File: src/rtl/acorn_pkg.sv
// Shared constants for the ACORN state-update datapath: state width,
// default tag length, tag counter width and every state tap index.
// Also holds the two bitwise boolean helpers used by the step function.
package acorn_pkg;

    localparam int ACORN_STATE_BITS = 293;
    localparam int TAG_BITS_DEFAULT = 128;
    localparam int COUNT_BITS       = 8;

    // Six chained linear feedbacks, applied in this order:
    // S[LIN_DST[k]] ^= S[LIN_A[k]] ^ S[LIN_B[k]].
    localparam int LIN_STAGES = 6;
    localparam int LIN_DST [LIN_STAGES] = '{289, 230, 193, 154, 107, 61};
    localparam int LIN_A   [LIN_STAGES] = '{235, 196, 160, 111,  66, 23};
    localparam int LIN_B   [LIN_STAGES] = '{230, 193, 154, 107,  61,  0};

    // Keystream taps (read after the linear feedbacks).
    localparam int KS_T0    = 12;
    localparam int KS_T1    = 154;
    localparam int KS_MAJ_X = 235;
    localparam int KS_MAJ_Y = 61;
    localparam int KS_MAJ_Z = 193;
    localparam int KS_CH_X  = 230;
    localparam int KS_CH_Y  = 111;
    localparam int KS_CH_Z  = 66;

    // Nonlinear feedback taps.
    localparam int F_T0    = 0;
    localparam int F_T1    = 107;
    localparam int F_MAJ_X = 244;
    localparam int F_MAJ_Y = 23;
    localparam int F_MAJ_Z = 160;
    localparam int F_CA    = 196;

    function automatic logic maj(input logic x, input logic y, input logic z);
        return (x & y) ^ (x & z) ^ (y & z);
    endfunction

    function automatic logic ch(input logic x, input logic y, input logic z);
        return (x & y) ^ (~x & z);
    endfunction

endpackage

File: src/rtl/acorn_state_update_if.sv
// Control/data bundle between the encryption controller (master) and the
// ACORN state-update block (slave).
interface acorn_state_update_if
    import acorn_pkg::*;
#(
    parameter int TAG_BITS = TAG_BITS_DEFAULT
) ();

    logic                clr;
    logic                step_en;
    logic                mbit_in;
    logic                ca_in;
    logic                cb_in;
    logic                ct_en;
    logic                tag_en;
    logic                dec_mode;
    logic                ct_bit;
    logic                ct_valid;
    logic [TAG_BITS-1:0] tag_out;
    logic                tag_valid;

    modport master (
        output clr, step_en, mbit_in, ca_in, cb_in, ct_en, tag_en, dec_mode,
        input  ct_bit, ct_valid, tag_out, tag_valid
    );

    modport slave (
        input  clr, step_en, mbit_in, ca_in, cb_in, ct_en, tag_en, dec_mode,
        output ct_bit, ct_valid, tag_out, tag_valid
    );

endinterface

File: src/rtl/acorn_step_func.sv
// Purely combinational ACORN step: linear feedbacks, keystream bit,
// nonlinear feedback and the one-position shift toward S[0].
module acorn_step_func
    import acorn_pkg::*;
(
    input  logic [ACORN_STATE_BITS-1:0] i_state,
    input  logic                        i_mbit,
    input  logic                        i_ca,
    input  logic                        i_cb,
    input  logic                        i_dec,
    output logic                        o_ks,
    output logic [ACORN_STATE_BITS-1:0] o_next
);

    logic [ACORN_STATE_BITS-1:0] w_lin;
    logic                        w_m;
    logic                        w_f;

    // Chained linear update, then keystream and feedback from updated bits.
    always_comb begin
        // NOTE: blocking assignments here are deliberate -- each feedback
        // must see the result of the previous one, and every output gets a
        // value on every pass so no latch is inferred.
        w_lin = i_state;
        for (int k = 0; k < LIN_STAGES; k++) begin
            w_lin[LIN_DST[k]] = w_lin[LIN_DST[k]] ^ w_lin[LIN_A[k]] ^ w_lin[LIN_B[k]];
        end
        o_ks = w_lin[KS_T0] ^ w_lin[KS_T1]
             ^ maj(w_lin[KS_MAJ_X], w_lin[KS_MAJ_Y], w_lin[KS_MAJ_Z])
             ^ ch(w_lin[KS_CH_X], w_lin[KS_CH_Y], w_lin[KS_CH_Z]);
        // In decrypt the incoming bit is ciphertext; the state absorbs plaintext.
        w_m = i_dec ? (i_mbit ^ o_ks) : i_mbit;
        w_f = w_lin[F_T0] ^ ~w_lin[F_T1]
            ^ maj(w_lin[F_MAJ_X], w_lin[F_MAJ_Y], w_lin[F_MAJ_Z])
            ^ (i_ca & w_lin[F_CA]) ^ (i_cb & o_ks) ^ w_m;
        o_next = {w_f, w_lin[ACORN_STATE_BITS-1:1]};
    end

endmodule

File: src/rtl/acorn_state_update.sv
// ACORN state register, ciphertext output and tag collector.
// Optional feature: define ACORN_STATE_DECRYPT_EN to honour dec_mode
// (absorb recovered plaintext during decryption); otherwise dec_mode is ignored.
module acorn_state_update
    import acorn_pkg::*;
#(
    parameter int TAG_BITS = TAG_BITS_DEFAULT
) (
    input  logic                 clk,
    input  logic                 rst_n,
    acorn_state_update_if.slave  bus
);

    localparam logic [COUNT_BITS-1:0] TAG_LAST  = COUNT_BITS'(TAG_BITS - 1);
    localparam logic [COUNT_BITS:0]   TAG_LIMIT = (COUNT_BITS + 1)'(TAG_BITS);

    logic [ACORN_STATE_BITS-1:0] r_state;
    logic [TAG_BITS-1:0]         r_tag;
    logic [COUNT_BITS-1:0]       r_count;
    logic                        r_ct_bit;
    logic                        r_ct_valid;
    logic                        r_tag_valid;

    logic [ACORN_STATE_BITS-1:0] w_next;
    logic                        w_ks;
    logic                        w_dec;
    logic                        w_tag_room;

`ifdef ACORN_STATE_DECRYPT_EN
    assign w_dec = bus.dec_mode & bus.ct_en;
`else
    assign w_dec = 1'b0;
`endif

    assign w_tag_room = {1'b0, r_count} < TAG_LIMIT;

    acorn_step_func u_step (
        .i_state (r_state),
        .i_mbit  (bus.mbit_in),
        .i_ca    (bus.ca_in),
        .i_cb    (bus.cb_in),
        .i_dec   (w_dec),
        .o_ks    (w_ks),
        .o_next  (w_next)
    );

    // State, ciphertext and tag registers; clr outranks step_en.
    always_ff @(posedge clk or negedge rst_n) begin
        // NOTE: non-blocking assignments for all flops so every register
        // samples the pre-edge values regardless of statement order.
        if (!rst_n) begin
            r_state     <= '0;
            r_tag       <= '0;
            r_count     <= '0;
            r_ct_bit    <= 1'b0;
            r_ct_valid  <= 1'b0;
            r_tag_valid <= 1'b0;
        end else if (bus.clr) begin
            r_state     <= '0;
            r_tag       <= '0;
            r_count     <= '0;
            r_ct_bit    <= 1'b0;
            r_ct_valid  <= 1'b0;
            r_tag_valid <= 1'b0;
        end else begin
            r_ct_valid <= 1'b0;
            if (bus.step_en) begin
                r_state <= w_next;
                // Tag phase wins over plaintext phase for the output strobe.
                if (bus.ct_en && !bus.tag_en) begin
                    r_ct_bit   <= bus.mbit_in ^ w_ks;
                    r_ct_valid <= 1'b1;
                end
                if (bus.tag_en && w_tag_room) begin
                    r_tag   <= {w_ks, r_tag[TAG_BITS-1:1]};
                    r_count <= r_count + 1'b1;
                    if (r_count == TAG_LAST) begin
                        r_tag_valid <= 1'b1;
                    end
                end
            end
        end
    end

    assign bus.ct_bit    = r_ct_bit;
    assign bus.ct_valid  = r_ct_valid;
    assign bus.tag_out   = r_tag;
    assign bus.tag_valid = r_tag_valid;

endmodule

File: src/flat_wrapper.sv
// flat-port wrapper written by rule: the top's interface ports become plain ports
module acorn_state_update_flat import acorn_pkg::*;
#(
    parameter int TAG_BITS = TAG_BITS_DEFAULT
)
  (clk, rst_n, bus_clr, bus_step_en, bus_mbit_in, bus_ca_in, bus_cb_in, bus_ct_en, bus_tag_en, bus_dec_mode, bus_ct_bit, bus_ct_valid, bus_tag_out, bus_tag_valid);
  acorn_state_update_if #(.TAG_BITS(TAG_BITS)) bus_i ();
  input  logic clk;
  input  logic rst_n;
  input wire logic [$bits(bus_i.clr)-1:0] bus_clr;
  input wire logic [$bits(bus_i.step_en)-1:0] bus_step_en;
  input wire logic [$bits(bus_i.mbit_in)-1:0] bus_mbit_in;
  input wire logic [$bits(bus_i.ca_in)-1:0] bus_ca_in;
  input wire logic [$bits(bus_i.cb_in)-1:0] bus_cb_in;
  input wire logic [$bits(bus_i.ct_en)-1:0] bus_ct_en;
  input wire logic [$bits(bus_i.tag_en)-1:0] bus_tag_en;
  input wire logic [$bits(bus_i.dec_mode)-1:0] bus_dec_mode;
  output wire logic [$bits(bus_i.ct_bit)-1:0] bus_ct_bit;
  output wire logic [$bits(bus_i.ct_valid)-1:0] bus_ct_valid;
  output wire logic [$bits(bus_i.tag_out)-1:0] bus_tag_out;
  output wire logic [$bits(bus_i.tag_valid)-1:0] bus_tag_valid;
  assign bus_i.clr = bus_clr;
  assign bus_i.step_en = bus_step_en;
  assign bus_i.mbit_in = bus_mbit_in;
  assign bus_i.ca_in = bus_ca_in;
  assign bus_i.cb_in = bus_cb_in;
  assign bus_i.ct_en = bus_ct_en;
  assign bus_i.tag_en = bus_tag_en;
  assign bus_i.dec_mode = bus_dec_mode;
  assign bus_ct_bit = bus_i.ct_bit;
  assign bus_ct_valid = bus_i.ct_valid;
  assign bus_tag_out = bus_i.tag_out;
  assign bus_tag_valid = bus_i.tag_valid;
  acorn_state_update #(.TAG_BITS(TAG_BITS)) u_core (.clk(clk), .rst_n(rst_n), .bus(bus_i));
endmodule
File: config.mk
export PLATFORM = ihp-sg13g2
export DESIGN_NAME = acorn_state_update_flat
export DESIGN_NICKNAME = d
export VERILOG_FILES = /design/src/rtl/acorn_pkg.sv /design/src/rtl/acorn_state_update_if.sv /design/src/rtl/acorn_step_func.sv /design/src/rtl/acorn_state_update.sv /design/src/flat_wrapper.sv
export SDC_FILE = /design/constraint.sdc
export NUM_CORES = 1
export LEC_CHECK = 0
export BUFFER_PORTS_ARGS = -buffer_cell sg13g2_buf_2
export CAP_MARGIN = 5
export CORE_AREA = 22 22 296 299
export DETAILED_ROUTE_END_ITERATION = 12
export DIE_AREA = 0 0 318 321
export SYNTH_ARGS = -nofsm -noshare
export SYNTH_HDL_FRONTEND = slang
export SYNTH_SLANG_ARGS = --single-unit
File: constraint.sdc
create_clock -name clk -period 2 [get_ports clk]
set_clock_uncertainty 0.2 [all_clocks]
set_input_delay 0.2 -clock clk [delete_from_list [all_inputs] [get_ports clk]]
set_output_delay 0.2 -clock clk [all_outputs]
set_load 0.01 [all_outputs]
==> summary.txt, run 1 <==
Outcome
  – Result of the run: finished, final reports clean

Timing
  – Achievable frequency: 601 MHz
  – Final number of hold-violating endpoints: 0
  – Tmin final: 1.66 ns
  – RSZ-0062 raised after global routing: no
  – Number of max-fanout violations in the final report: 0
  – Post-Route Hold Slack: 0.0245 ns
  – Max-slew headroom: roughly 86%
  – Max Transition Viols Final: 0
  – Setup violation total in the final timing report: 0
  – Final-layout setup total negative slack: 0 ns
  – Final period utilization: 83.2%
  – Slew at the pin closest to its max-slew limit: roughly 0.34 ns

Pwr
  – Part of the power in the clock network: a little over a third
  – Int Power: ~16 mW
  – Sw power: approximately 2.8 mW
  – PwrDens: 489 nW/um^2
  – Max IR drop VDD: roughly 0.010 V
  – Leakage: 2510 nW
  – Total power consumption of the routed design: ~19 mW
  – Comb power frac: 3.0%
  – Switching share of power: 14.5%
  – Sequential share of power: approximately 62%

CTS
  – Number of levels the H-tree was split into: 3
  – Clock-pin slew on the worst setup and hold paths: around 0.03 ns
  – Max Buffers Root-to-Sink: 3
  – Hold-fix buffer count after cts: 6
  – Cell at the root of the clock tree: sg13g2_buf_8
  – Number of buffers inserted during clock tree synthesis: 63
  – Setup repair bufs after CTS: 0
  – Post-cts repair resize count: 0
  – Number of sinks handled by clock tree synthesis: between 400 and 500
  – Skew-Pair Late Insertion Delay: around 0.35 ns
  – CTS tree: built

Setup path
  – Capture instance of the worst register-to-register path: u_core.bus.ct_bit
  – Data arrival time of the critical path: 1.68 ns
  – Category of the worst setup path capture point: flip-flop
  – Crit path to: u_core.bus.tag_out[27]
  – Setup CP Type: in -> reg
  – Origin of the worst setup path: bus_step_en
  – Slack of the worst reg-to-reg path: approximately 0.36 ns
  – Required @ worst endpoint: approximately 2.0 ns
  – Register-to-Register Path Depth: 7
  – Peak fanout along the critical path: 8
  – Startpoint of the lowest-slack register-to-register path: u_core.r_state[193]
  – Crit path launch type: input pin

Cells and area
  – Utilization after layout: around 50%
  – Count of antenna diodes in the layout: 0
  – Total Nets Final: approximately 2300
  – Area grow syn2layout: 16.4%
  – Layout cell share with drive strength beyond 1: around a tenth
  – Number of filler cells placed in the layout: between 4000 and 5000

Logic synthesis
  – FF+latch count, synth: approximately 430
  – Seq/Total Area, Yosys: a little over three fifths
  – Number of different library cells in the post-synthesis netlist: 20
  – Number of instances in the synthesized netlist: 1907
  – Post-synth top area share: between 60 and 70%
  – Cell type with the highest aggregate area in the netlist: sg13g2_dfrbpq_1
  – Synthesized Nets: between 1500 and 2000
  – Netlist area before placement: 33400 sq um
  – Synth top area cells: sg13g2_dfrbpq_1, sg13g2_nand2_1, sg13g2_a21oi_1
  – Yosys warning total: 1
  – Mean instance size in the synthesized netlist: between 15 and 20 sq um

Min path
  – Worst min-delay path category: in -> reg

Detailed routing
  – Total wirelength of the detailed-routed design: roughly 54 mm
  – Initial DRT Pass Iterations: 4
  – Remaining routing DRC violations: 0
  – Routed via count divided by cell count: 5.98
  – Detailed-route via count: roughly 14000
  – Iteration-0 DRC Markers: between 500 and 600
  – Remaining antenna violation count after routing: 0
  – Average wire length per cell after detail routing: roughly 24 microns

Die
  – Die height: around 320 microns
  – Top-level I/O count: between 100 and 150
  – Floorplan row count: 73
  – Placeable Area: 75500 sq um
  – Number of tapcells: 0
  – Die Outline Area: between 100000 and 150000 sq um
  – Initial core utilization: 44.3%
  – Die extent in x: about 320 microns

Placed design
  – Routability congestion estimate from global placement: roughly 0.54
  – Detailed-placement wirelength estimate: 40.3 mm
  – Port Buf Inserts: approximately 140

Global route
  – Initial antenna violation count: 0
  – Total overflow reported by the global router: 0
  – Vias in the first global route: between 10000 and 15000
  – Global-route wire length before repair: a little under 90 mm
  – Maximum number of pins on one net before global-route repair: 9
  – Global router's overall resource usage: under 10%

Flow run
  – Max-cap violation count: 0
## cells in the mapped netlist (all sizes together)
master and count:
nand2 547, dfrbpq 432, a21oi 422, nand2b 287, buf 145, xnor2 20, nor2 16, nor2b 8
xor2 6, nand3 5, inv 4, nand3b 4, nor3 3, and3 2, o21ai 2, a21o 1
and4 1, mux2 1, or4 1
## logic make-up after synthesis
logic type | synth area share, %
xor+xnor | 1.13
mux | 0.0597
flops | 63.3
compound gates | 11.5
simple gates | 20.8
buf+inv | 3.23
## power by group through the flow
stage | registers (mW) | logic, mW | clock network, mW
after global placement | 11.8 | 0.560 | 0
final | 11.7 | 0.577 | 6.75
after CTS | 11.7 | 0.583 | 6.84
after floorplan | 11.8 | 0.289 | 0
after detailed placement | 11.8 | 0.573 | 0
after global routing | 11.7 | 0.636 | 7.14
## state kept, by name (all words and copies together), names as in the netlist
register	count
u_core.r_count	8
u_core.bus.tag_valid	1
u_core.bus.ct_bit	1
u_core.r_state	293
u_core.bus.ct_valid	1
u_core.bus.tag_out	128
## how the worst min path moves through the flow
| stage | from | end | slack, ns | depth (start not counted) |
|---|---|---|---|---|
| 3_5_place_dp | u_core.r_state[17] | u_core.r_state[16] | 0.08 | 2 |
| 4_1_cts | bus_tag_en | u_core.bus.ct_bit | 0.002 | 4 |
| 6_report | bus_tag_en | u_core.bus.ct_bit | 0.02 | 4 |
| 2_1_floorplan | u_core.r_state[106] | u_core.r_state[105] | 0.07 | 2 |
| 3_3_place_gp | u_core.r_state[201] | u_core.r_state[200] | 0.08 | 2 |
| 5_1_grt | bus_tag_en | u_core.bus.ct_bit | 0.003 | 4 |
## per-stage QoR
step,instances,area (sq um),setup slack (ns)
floorplan,1907,33400,0.615
global placement,2214,36000,0.341
detailed placement,2217,36100,0.327
CTS,2288,38900,0.323
global route,2288,38900,0.177
finish,2288,38900,0.335
## cell type report
type	instances	area (sq um)	share of cell area (%)
Clock buffer	65	2750	7.07
Multi-Input combinational cell	1326	11200	28.8
Inverter	4	21.8	0.0560
Timing Repair Buffer	461	3780	9.71
Sequential cell	432	21200	54.4
## metal layers
metal   vias to the layer above  track usage (%)  routed length [microns]
Metal5                        -                0                        0
Metal4                        0                0                      569
Metal3                       90             10.8                    23500
Metal2                     6282             17.5                    30300
Metal1                     7305                -                        -
## critical path: stages
cell	delay, ns
sg13g2_dlygate4sd3_1	0.35
sg13g2_buf_2	0.15
sg13g2_and3_1	0.30
sg13g2_buf_1	0.21
sg13g2_buf_1	0.15
sg13g2_buf_1	0.16
sg13g2_nand2_1	0.09
sg13g2_a21oi_1	0.07
## placed cells by master, fill, tap and decap left out, drive strengths merged
cell type	n
nand3	5
xor2	6
dlygate4sd3	6
nor2b	8
o21ai	2
and4	1
nor2	16
nand2b	287
nor3	3
mux2	1
buf	520
a21o	1
and3	2
a21oi	422
inv	4
xnor2	20
nand3b	4
or4	1
nand2	547
dfrbpq	432
Note: power is estimated with default switching activity, not from simulation.
==> run 2, diff against run 1 <==
Settings changed: ABC_AREA set to 1, CORE_AREA 22 22 296 299 to 22 22 288 291, DIE_AREA 0 0 318 321 to 0 0 310 313.
Clock period 2 ns to 1.7 ns, I/O delays scaled along.
==> run 2 against run 1 <==
  * Register-to-register slack worse by 0.16 ns
  * Final cell count is 9.9% lower
  * Die area is 4.9% lower
  * Sequential cell count stayed put
  * Design area is 5.8% lower
  * First-iteration DRC count is 18% lower
  * Critical path type unchanged
  * Highest routed layer is now Metal5
==> summary.txt, run 2 <==
Detailed routing
  – Detailed-route via count: 12337 (-9.8%)
  – Average wire length per cell after detail routing: 25.9 microns (+9.0%)
  – Total wirelength of the detailed-routed design: 53.5 mm (-1.8%)
  – Iteration-0 DRC Markers: 477 (-18%)
  – Routed length on Metal4: 672 microns (+18%)
  – Remaining routing DRC violations: 0 (unchanged)
  – Remaining antenna violation count after routing: 0 (unchanged)
  – Routed via count divided by cell count: 5.98 (about the same)
  – Metal2 Wirelength: 28.6 mm (-5.7%)
  – Initial DRT Pass Iterations: 6 (+2)
  – Sum of Metal3 wire segment lengths after detailed routing: 24.2 mm (+2.8%)

Timing
  – Setup violation total in the final timing report: 0 (unchanged)
  – Max Transition Viols Final: 0 (unchanged)
  – Max-slew headroom: 90.9% (+4.6 points)
  – RSZ-0062 raised after global routing: no
  – Slew at the pin closest to its max-slew limit: 0.229 ns (-0.115 ns)
  – Final worst-path setup slack: 0.122 ns (-0.214 ns)
  – Achievable frequency: ~630 MHz
  – Post-Route Hold Slack: 0.0576 ns (+0.0331 ns)
  – Number of max-fanout violations in the final report: 0 (unchanged)
  – Final-layout setup total negative slack: 0 ns (unchanged)
  – Tmin final: approximately 1.6 ns
  – Final period utilization: between 90% and 100%
  – Final number of hold-violating endpoints: 0 (unchanged)

Min path
  – Worst min-delay path category: in -> async

Logic synthesis
  – Yosys warning total: 1 (unchanged)
  – Mean instance size in the synthesized netlist: 18.5 sq um (+5.8%)
  – Synth top area cells: sg13g2_dfrbpq_1, sg13g2_o21ai_1, sg13g2_nand2_1
  – Seq/Total Area, Yosys: 67.4% (+4.1 points)
  – Number of different library cells in the post-synthesis netlist: 24 (+20%)
  – Dominant synthesized flop cell: sg13g2_dfrbpq_1
  – Netlist area before placement: 31400 sq um (-6.1%)
  – Cell with the most instances after synthesis: sg13g2_dfrbpq_1
  – Cell type with the highest aggregate area in the netlist: sg13g2_dfrbpq_1
  – Number of instances in the synthesized netlist: 1693 (-11%)
  – Post-synth top area share: 67.4% (+4.1 points)
  – Synthesized Nets: 1703 (-11%)
  – FF+latch count, synth: 432 (unchanged)
  – Cell types with the highest counts after synthesis: sg13g2_dfrbpq_1, sg13g2_o21ai_1, sg13g2_nand2_1

Cells and area
  – Most used cells in the layout excluding fill and tap cells: sg13g2_dfrbpq_1, sg13g2_o21ai_1, sg13g2_nand2_1
  – Layout cell share with drive strength beyond 1: 13.1% (+3.3 points)
  – Fin area: 36600 sq um (-5.8%)
  – Top reg by flops: u_core.r_state
  – Utilization after layout: 52.1% (+0.54 points)
  – Max reg flops: 293 (unchanged)
  – Number of filler cells placed in the layout: 3805 (-7.7%)
  – Count of antenna diodes in the layout: 0 (unchanged)
  – Total Nets Final: 2072 (-9.8%)
  – Most frequent standard cell in the layout excluding fill and tap cells: sg13g2_dfrbpq_1
  – Final standard cell count with taps included and fillers excluded: 2062 (-9.9%)
  – Area grow syn2layout: 16.7%

Pwr
  – Int Power: 19.0 mW (+17%)
  – Comb power frac: 2.4% (-0.6 points)
  – Part of the power in the clock network: 35.6% (about the same)
  – Max IR drop VDD: 0.0111 V (+10%)
  – Switching share of power: 14.3% (-0.15 points)
  – Leakage: 2340 nW (-6.8%)
  – Sw power: 3.18 mW (+16%)
  – Total power consumption of the routed design: 22.2 mW (+17%)
  – PwrDens: 607 nW/um^2 (+24%)
  – Sequential share of power: 61.9% (+0.4 points)

CTS
  – Clock-pin slew on the worst setup and hold paths: 0.03 ns (about the same)
  – Setup repair bufs after CTS: 0 (unchanged)
  – Skew-Pair Late Insertion Delay: 0.33 ns (-0.02 ns)
  – Number of buffers inserted during clock tree synthesis: 63 (unchanged)
  – Max Buffers Root-to-Sink: 3 (unchanged)
  – Cell at the root of the clock tree: sg13g2_buf_8
  – Number of levels the H-tree was split into: 3 (unchanged)
  – Number of sinks handled by clock tree synthesis: 432 (unchanged)
  – CTS tree: built

Setup path
  – Register-to-Register Path Depth: 10 (+3)
  – Peak fanout along the critical path: 8 (unchanged)
  – Crit path to: u_core.bus.tag_out[84]
  – Slack of the worst reg-to-reg path: 0.20 ns (-0.16 ns)
  – Cell seen most often among critical-path stages: sg13g2_buf_2
  – Capture instance of the worst register-to-register path: u_core.bus.ct_bit
  – Origin of the worst setup path: bus_step_en
  – Category of the worst setup path capture point: flip-flop
  – Startpoint of the lowest-slack register-to-register path: u_core.r_state[230]
  – Data arrival time of the critical path: 1.57 ns (-0.11 ns)
  – CP cell instances: dlygate4sd3_1 -> buf_2 -> inv_4 -> nor3_2 -> inv_2 -> nor2_2 -> buf_2 -> buf_1 -> nand2_1 -> o21ai_1
  – Crit path launch type: input pin
  – Setup CP Type: in -> reg
  – Required @ worst endpoint: 1.69 ns (-0.32 ns)
  – Slowest Stage Delay on Critical Path: 0.36 ns (about the same)
  – Critical-path top delay cell: sg13g2_dlygate4sd3_1

Die
  – Placeable Area: 70400 sq um (-6.8%)
  – Floorplan row count: 70 (-4.1%)
  – Number of tapcells: 0 (unchanged)
  – Top-level I/O count: 141 (unchanged)
  – Die Outline Area: 97000 sq um (-4.9%)
  – Initial core utilization: 44.6% (+0.33 points)
  – Die extent in x: 310 microns (-2.5%)
  – Die height: 313 microns (-2.5%)

Global route
  – Initial antenna violation count: 0 (unchanged)
  – Global-route wire length before repair: 85.2 mm (-4.0%)
  – Total overflow reported by the global router: 0 (unchanged)
  – Global router's overall resource usage: 7.07% (+0.15 points)
  – Maximum number of pins on one net before global-route repair: 9 (unchanged)
  – Vias in the first global route: 13043 (-7.4%)

Placed design
  – Routability congestion estimate from global placement: 0.550 (+2.6%)
  – Port Buf Inserts: 139 (unchanged)
  – Detailed-placement wirelength estimate: 39.5 mm (-1.7%)
  – Post-Place Setup Slack: 0.114 ns (-0.212 ns)
  – DP Cell Count: 1989 (-10%)
  – Post-Place Cell Area: 33800 sq um (-6.4%)

Outcome
  – Result of the run: finished, final reports clean

Flow run
  – Max-cap violation count: 0 (unchanged)
==> run 2: cell types whose count changed in the layout (fill, tap and decap cells not counted), moves of 29 or more <==
cell             previous run  this run
sg13g2_a21oi_1            422         7
sg13g2_o21ai_1              2       391
sg13g2_nand2b_1           287         0
sg13g2_inv_1                4       228
sg13g2_nand2_1            547       384
sg13g2_buf_1              297       200
sg13g2_nand3_1              5        42
sg13g2_nor3_1               3        35
sg13g2_a21o_1               1        30
sg13g2_buf_2              151       180
==> run 2: per-layer routing <==
| metal | up-vias | part of all wire, % | global-route usage, % |
|---|---|---|---|
| Metal1 | 6515 | - | - |
| Metal2 | 5697 | 53 | 17.4 |
| Metal3 | 119 | 45 | 11.5 |
| Metal4 | 6 | 1.3 | 0 |
| Metal5 | - | 0.032 | 0 |
==> run 2: what timing repair did <==
item | CTS | global route
endpoints found under the hold margin | 22 | 0
gates resized for setup | 0 | 2
hold buffers | 8 | 0
endpoints found under the setup margin | 0 | 12
==> run 2: worst min path at each step <==
stage                     slack, ns  cells after the start             endpoint
final                          0.06                      2   u_core.r_state[86]
after global routing           0.07                      2   u_core.r_state[86]
after CTS                      0.07                      2   u_core.r_state[86]
after detailed placement       0.08                      2   u_core.r_state[51]
after global placement         0.07                      2  u_core.r_state[107]
after floorplan                0.07                      0    u_core.bus.ct_bit
==> run 2: power groups by stage <==
stage	Sequential [mW]	Combinational (mW)	Clock, mW
finish	13.8	0.538	7.92
global route	13.8	0.595	8.34
CTS	13.8	0.544	7.99
detailed placement	13.9	0.531	0
global placement	13.9	0.526	0
floorplan	13.9	0.217	0
==> run 2: cells by family (layout without fill, tap and decap cells) <==
logic type	count (synthesis)	after routing	synth area share [%]
buf+inv	330	699	7.26
xor+xnor	17	17	0.786
compound gates	430	430	12.8
simple gates	484	484	11.7
flops	432	432	67.4
==> run 2: layout make-up <==
type	count	area [sq um]	area share [%]
Sequential cell	432	21200	57.8
Multi-Input combinational cell	931	7950	21.7
Timing Repair Buffer	403	3510	9.57
Clock buffer	65	2750	7.51
Inverter	231	1270	3.47
==> run 2: critical path, delay by kind of cell <==
kind	cells	cell delay [ns]
AO/OA/AOI/OAI	1	0.07
buffers and inverters	6	0.96
AND/OR/NAND/NOR	3	0.38
==> run 3, diff against run 2 <==
Settings changed: CORE_AREA 22 22 288 291 to 22 22 274 277, DIE_AREA 0 0 310 313 to 0 0 296 299, PLACE_DENSITY set to 0.71.
==> run 3 against run 2 <==
  * Utilization increased by 5.6 points
  * Largest power group unchanged
  * Clock-buffer cell count did not move
  * Fmax shrank 4.7%
  * Sequential share of layout area shrank 0.18 points
  * Sequential power is essentially flat
  * Critical path type unchanged
  * Critical path depth is 1 higher
==> summary.txt, run 3 (synthesis results as in run 2) <==
Pwr
  – Max IR drop VDD: 0.0114 V (+3.4%)
  – PwrDens: 604 nW/um^2 (-0.39%)
  – Leakage: 1930 nW (-17%)
  – Part of the power in the clock network: 35.6% (about the same)
  – Comb power frac: 2.4% (about the same)
  – Total power consumption of the routed design: 22.2 mW (about the same)
  – Switching share of power: 14.2% (-0.086 points)
  – Int Power: 19.1 mW (about the same)
  – Sequential share of power: 62.0% (about the same)
  – Sw power: 3.16 mW (-0.68%)

Detailed routing
  – Initial DRT Pass Iterations: 4 (-2)
  – Iteration-0 DRC Markers: 569 (+19%)
  – Detailed-route via count: 12455 (+0.96%)
  – Total wirelength of the detailed-routed design: 53.2 mm (-0.44%)
  – Remaining antenna violation count after routing: 0 (unchanged)
  – Average wire length per cell after detail routing: 25.7 microns (-1.1%)
  – Routed via count divided by cell count: 6.00 (+0.32%)
  – Remaining routing DRC violations: 0 (unchanged)

Timing
  – Setup violation total in the final timing report: 0 (unchanged)
  – Number of max-fanout violations in the final report: 0 (unchanged)
  – Final number of hold-violating endpoints: 0 (unchanged)
  – Post-Route Hold Slack: 0.0796 ns (+0.0220 ns)
  – Max-slew headroom: 90.7% (-0.17 points)
  – RSZ-0062 raised after global routing: yes
  – Achievable frequency: 604 MHz (-4.7%)
  – Slew at the pin closest to its max-slew limit: 0.233 ns (+0.00415 ns)
  – Max Transition Viols Final: 0 (unchanged)
  – Tmin final: 1.66 ns (+0.0781 ns)
  – Final period utilization: 97.4% (+4.6 points)

Die
  – Die height: 299 microns (-4.5%)
  – Placeable Area: 63700 sq um (-9.5%)
  – Number of tapcells: 0 (unchanged)
  – Floorplan row count: 67 (-4.3%)
  – Die Outline Area: 88500 sq um (-8.8%)
  – Initial core utilization: 49.3% (+4.7 points)
  – Die extent in x: 296 microns (-4.5%)
  – Top-level I/O count: 141 (unchanged)

Setup path
  – Cell seen most often among critical-path stages: sg13g2_buf_1
  – Data arrival time of the critical path: 1.66 ns (+0.09 ns)
  – Register-to-Register Path Depth: 10 (unchanged)
  – Peak fanout along the critical path: 8 (unchanged)
  – Category of the worst setup path capture point: flip-flop
  – Slowest Stage Delay on Critical Path: 0.36 ns (about the same)
  – Setup CP Type: in -> reg
  – Crit path launch type: input pin
  – Required @ worst endpoint: 1.70 ns (about the same)
  – CP cell instances: dlygate4sd3_1 -> buf_4 -> inv_4 -> nor3_2 -> inv_2 -> nor2_2 -> buf_1 -> buf_2 -> buf_1 -> nand2_1 -> o21ai_1
  – Critical-path top delay cell: sg13g2_dlygate4sd3_1

CTS
  – Cell at the root of the clock tree: sg13g2_buf_8
  – Max Buffers Root-to-Sink: 3 (unchanged)
  – Number of sinks handled by clock tree synthesis: 432 (unchanged)
  – Skew-Pair Late Insertion Delay: 0.34 ns (about the same)
  – Number of buffers inserted during clock tree synthesis: 63 (unchanged)
  – Number of levels the H-tree was split into: 3 (unchanged)
  – Clock-pin slew on the worst setup and hold paths: 0.03 ns (about the same)
  – CTS tree: built

Global route
  – Maximum number of pins on one net before global-route repair: 9 (unchanged)
  – Global router's overall resource usage: 7.75% (+0.68 points)
  – Total overflow reported by the global router: 0 (unchanged)
  – Global-route wire length before repair: 85.3 mm (+0.15%)
  – Vias in the first global route: 13236 (+1.5%)
  – Initial antenna violation count: 0 (unchanged)

Placed design
  – Detailed-placement wirelength estimate: 39.2 mm (-0.97%)
  – Port Buf Inserts: 139 (unchanged)
  – Routability congestion estimate from global placement: 0.550 (about the same)
  – Post-Place Cell Area: 33800 sq um (+0.19%)

Cells and area
  – Area grow syn2layout: 17.1%
  – Max reg flops: 293 (unchanged)
  – Most used cells in the layout excluding fill and tap cells: sg13g2_dfrbpq_1, sg13g2_o21ai_1, sg13g2_nand2_1
  – Most frequent standard cell in the layout excluding fill and tap cells: sg13g2_dfrbpq_1
  – Fin area: 36800 sq um (+0.31%)
  – Top reg by flops: u_core.r_state
  – Layout cell share with drive strength beyond 1: 13.2% (+0.11 points)
  – Total Nets Final: 2085 (+0.63%)
  – Count of antenna diodes in the layout: 0 (unchanged)

Outcome
  – Result of the run: finished, final reports clean

Min path
  – Hold-critical path depth: 2
  – Worst min-delay path category: reg -> reg

Flow run
  – Max-cap violation count: 0 (unchanged)
==> run 3: cell type report <==
cell class                 count  area, sq um
multi-input combinational    931         7960
timing repair buffer         416         3610
clock buffer                  65         2750
inverter                     231         1270
fill                        3162        26900
sequential                   432        21200
==> run 3: worst paths after layout <==
path,endpoint,start,slack [ns]
worst min-delay path,u_core.r_state[107],u_core.r_state[108],0.08
worst max register to register,u_core.bus.ct_bit,u_core.r_state[230],0.18
worst min register to register,u_core.r_state[107],u_core.r_state[108],0.08
max in group asynchronous,u_core.r_state[277],rst_n,0.46
worst max-delay path,u_core.bus.tag_out[100],bus_step_en,0.04
min in group asynchronous,u_core.r_state[148],rst_n,0.34
==> run 3: metrics by stage <==
stage / setup slack [ns] / utilization (%) / instances / setup TNS (ns)
floorplan: 0.486 / - / 1693 / 0
global placement: 0.0918 / 53.1 / 1995 / 0
detailed placement: 0.0798 / 53.1 / 1998 / 0
CTS: 0.0528 / 57.6 / 2072 / 0
global route: -0.0102 / 57.7 / 2075 / -0.0314
finish: 0.0436 / 57.7 / 2075 / 0
==> run 3: repair_timing <==
item / 4_1_cts / 5_1_grt
setup buffers: 0 / 3
hold buffers: 9 / 0
setup endpoints to repair: 0 / 40
hold endpoints to repair: 18 / 0
gates resized for setup: 0 / 5
==> run 3: power by group through the flow <==
stage / Sequential [mW] / Combinational, mW / Clock (mW)
final: 13.8 / 0.540 / 7.90
after global routing: 13.8 / 0.596 / 8.31
after CTS: 13.8 / 0.541 / 7.97
after detailed placement: 13.9 / 0.527 / 0
after global placement: 13.9 / 0.518 / 0
after floorplan: 13.9 / 0.217 / 0
==> run 3: metal layers <==
metal | vias up | routed length [microns] | track usage, % | share of wire, %
Metal2 | 5723 | 28900 | 19.7 | 54
Metal1 | 6537 | - | - | -
Metal4 | 2 | 1220 | 0.0683 | 2.3
Metal3 | 193 | 23100 | 12.1 | 43
Metal5 | - | 24 | 0 | 0.045
==> run 3: worst max-delay path, delay by kind of cell <==
| family | cells | cell delay (ns) |
|---|---|---|
| and+or+nand+nor | 3 | 0.42 |
| buffers and inverters | 7 | 1.02 |
| AOI/OAI and AO/OA | 1 | 0.05 |
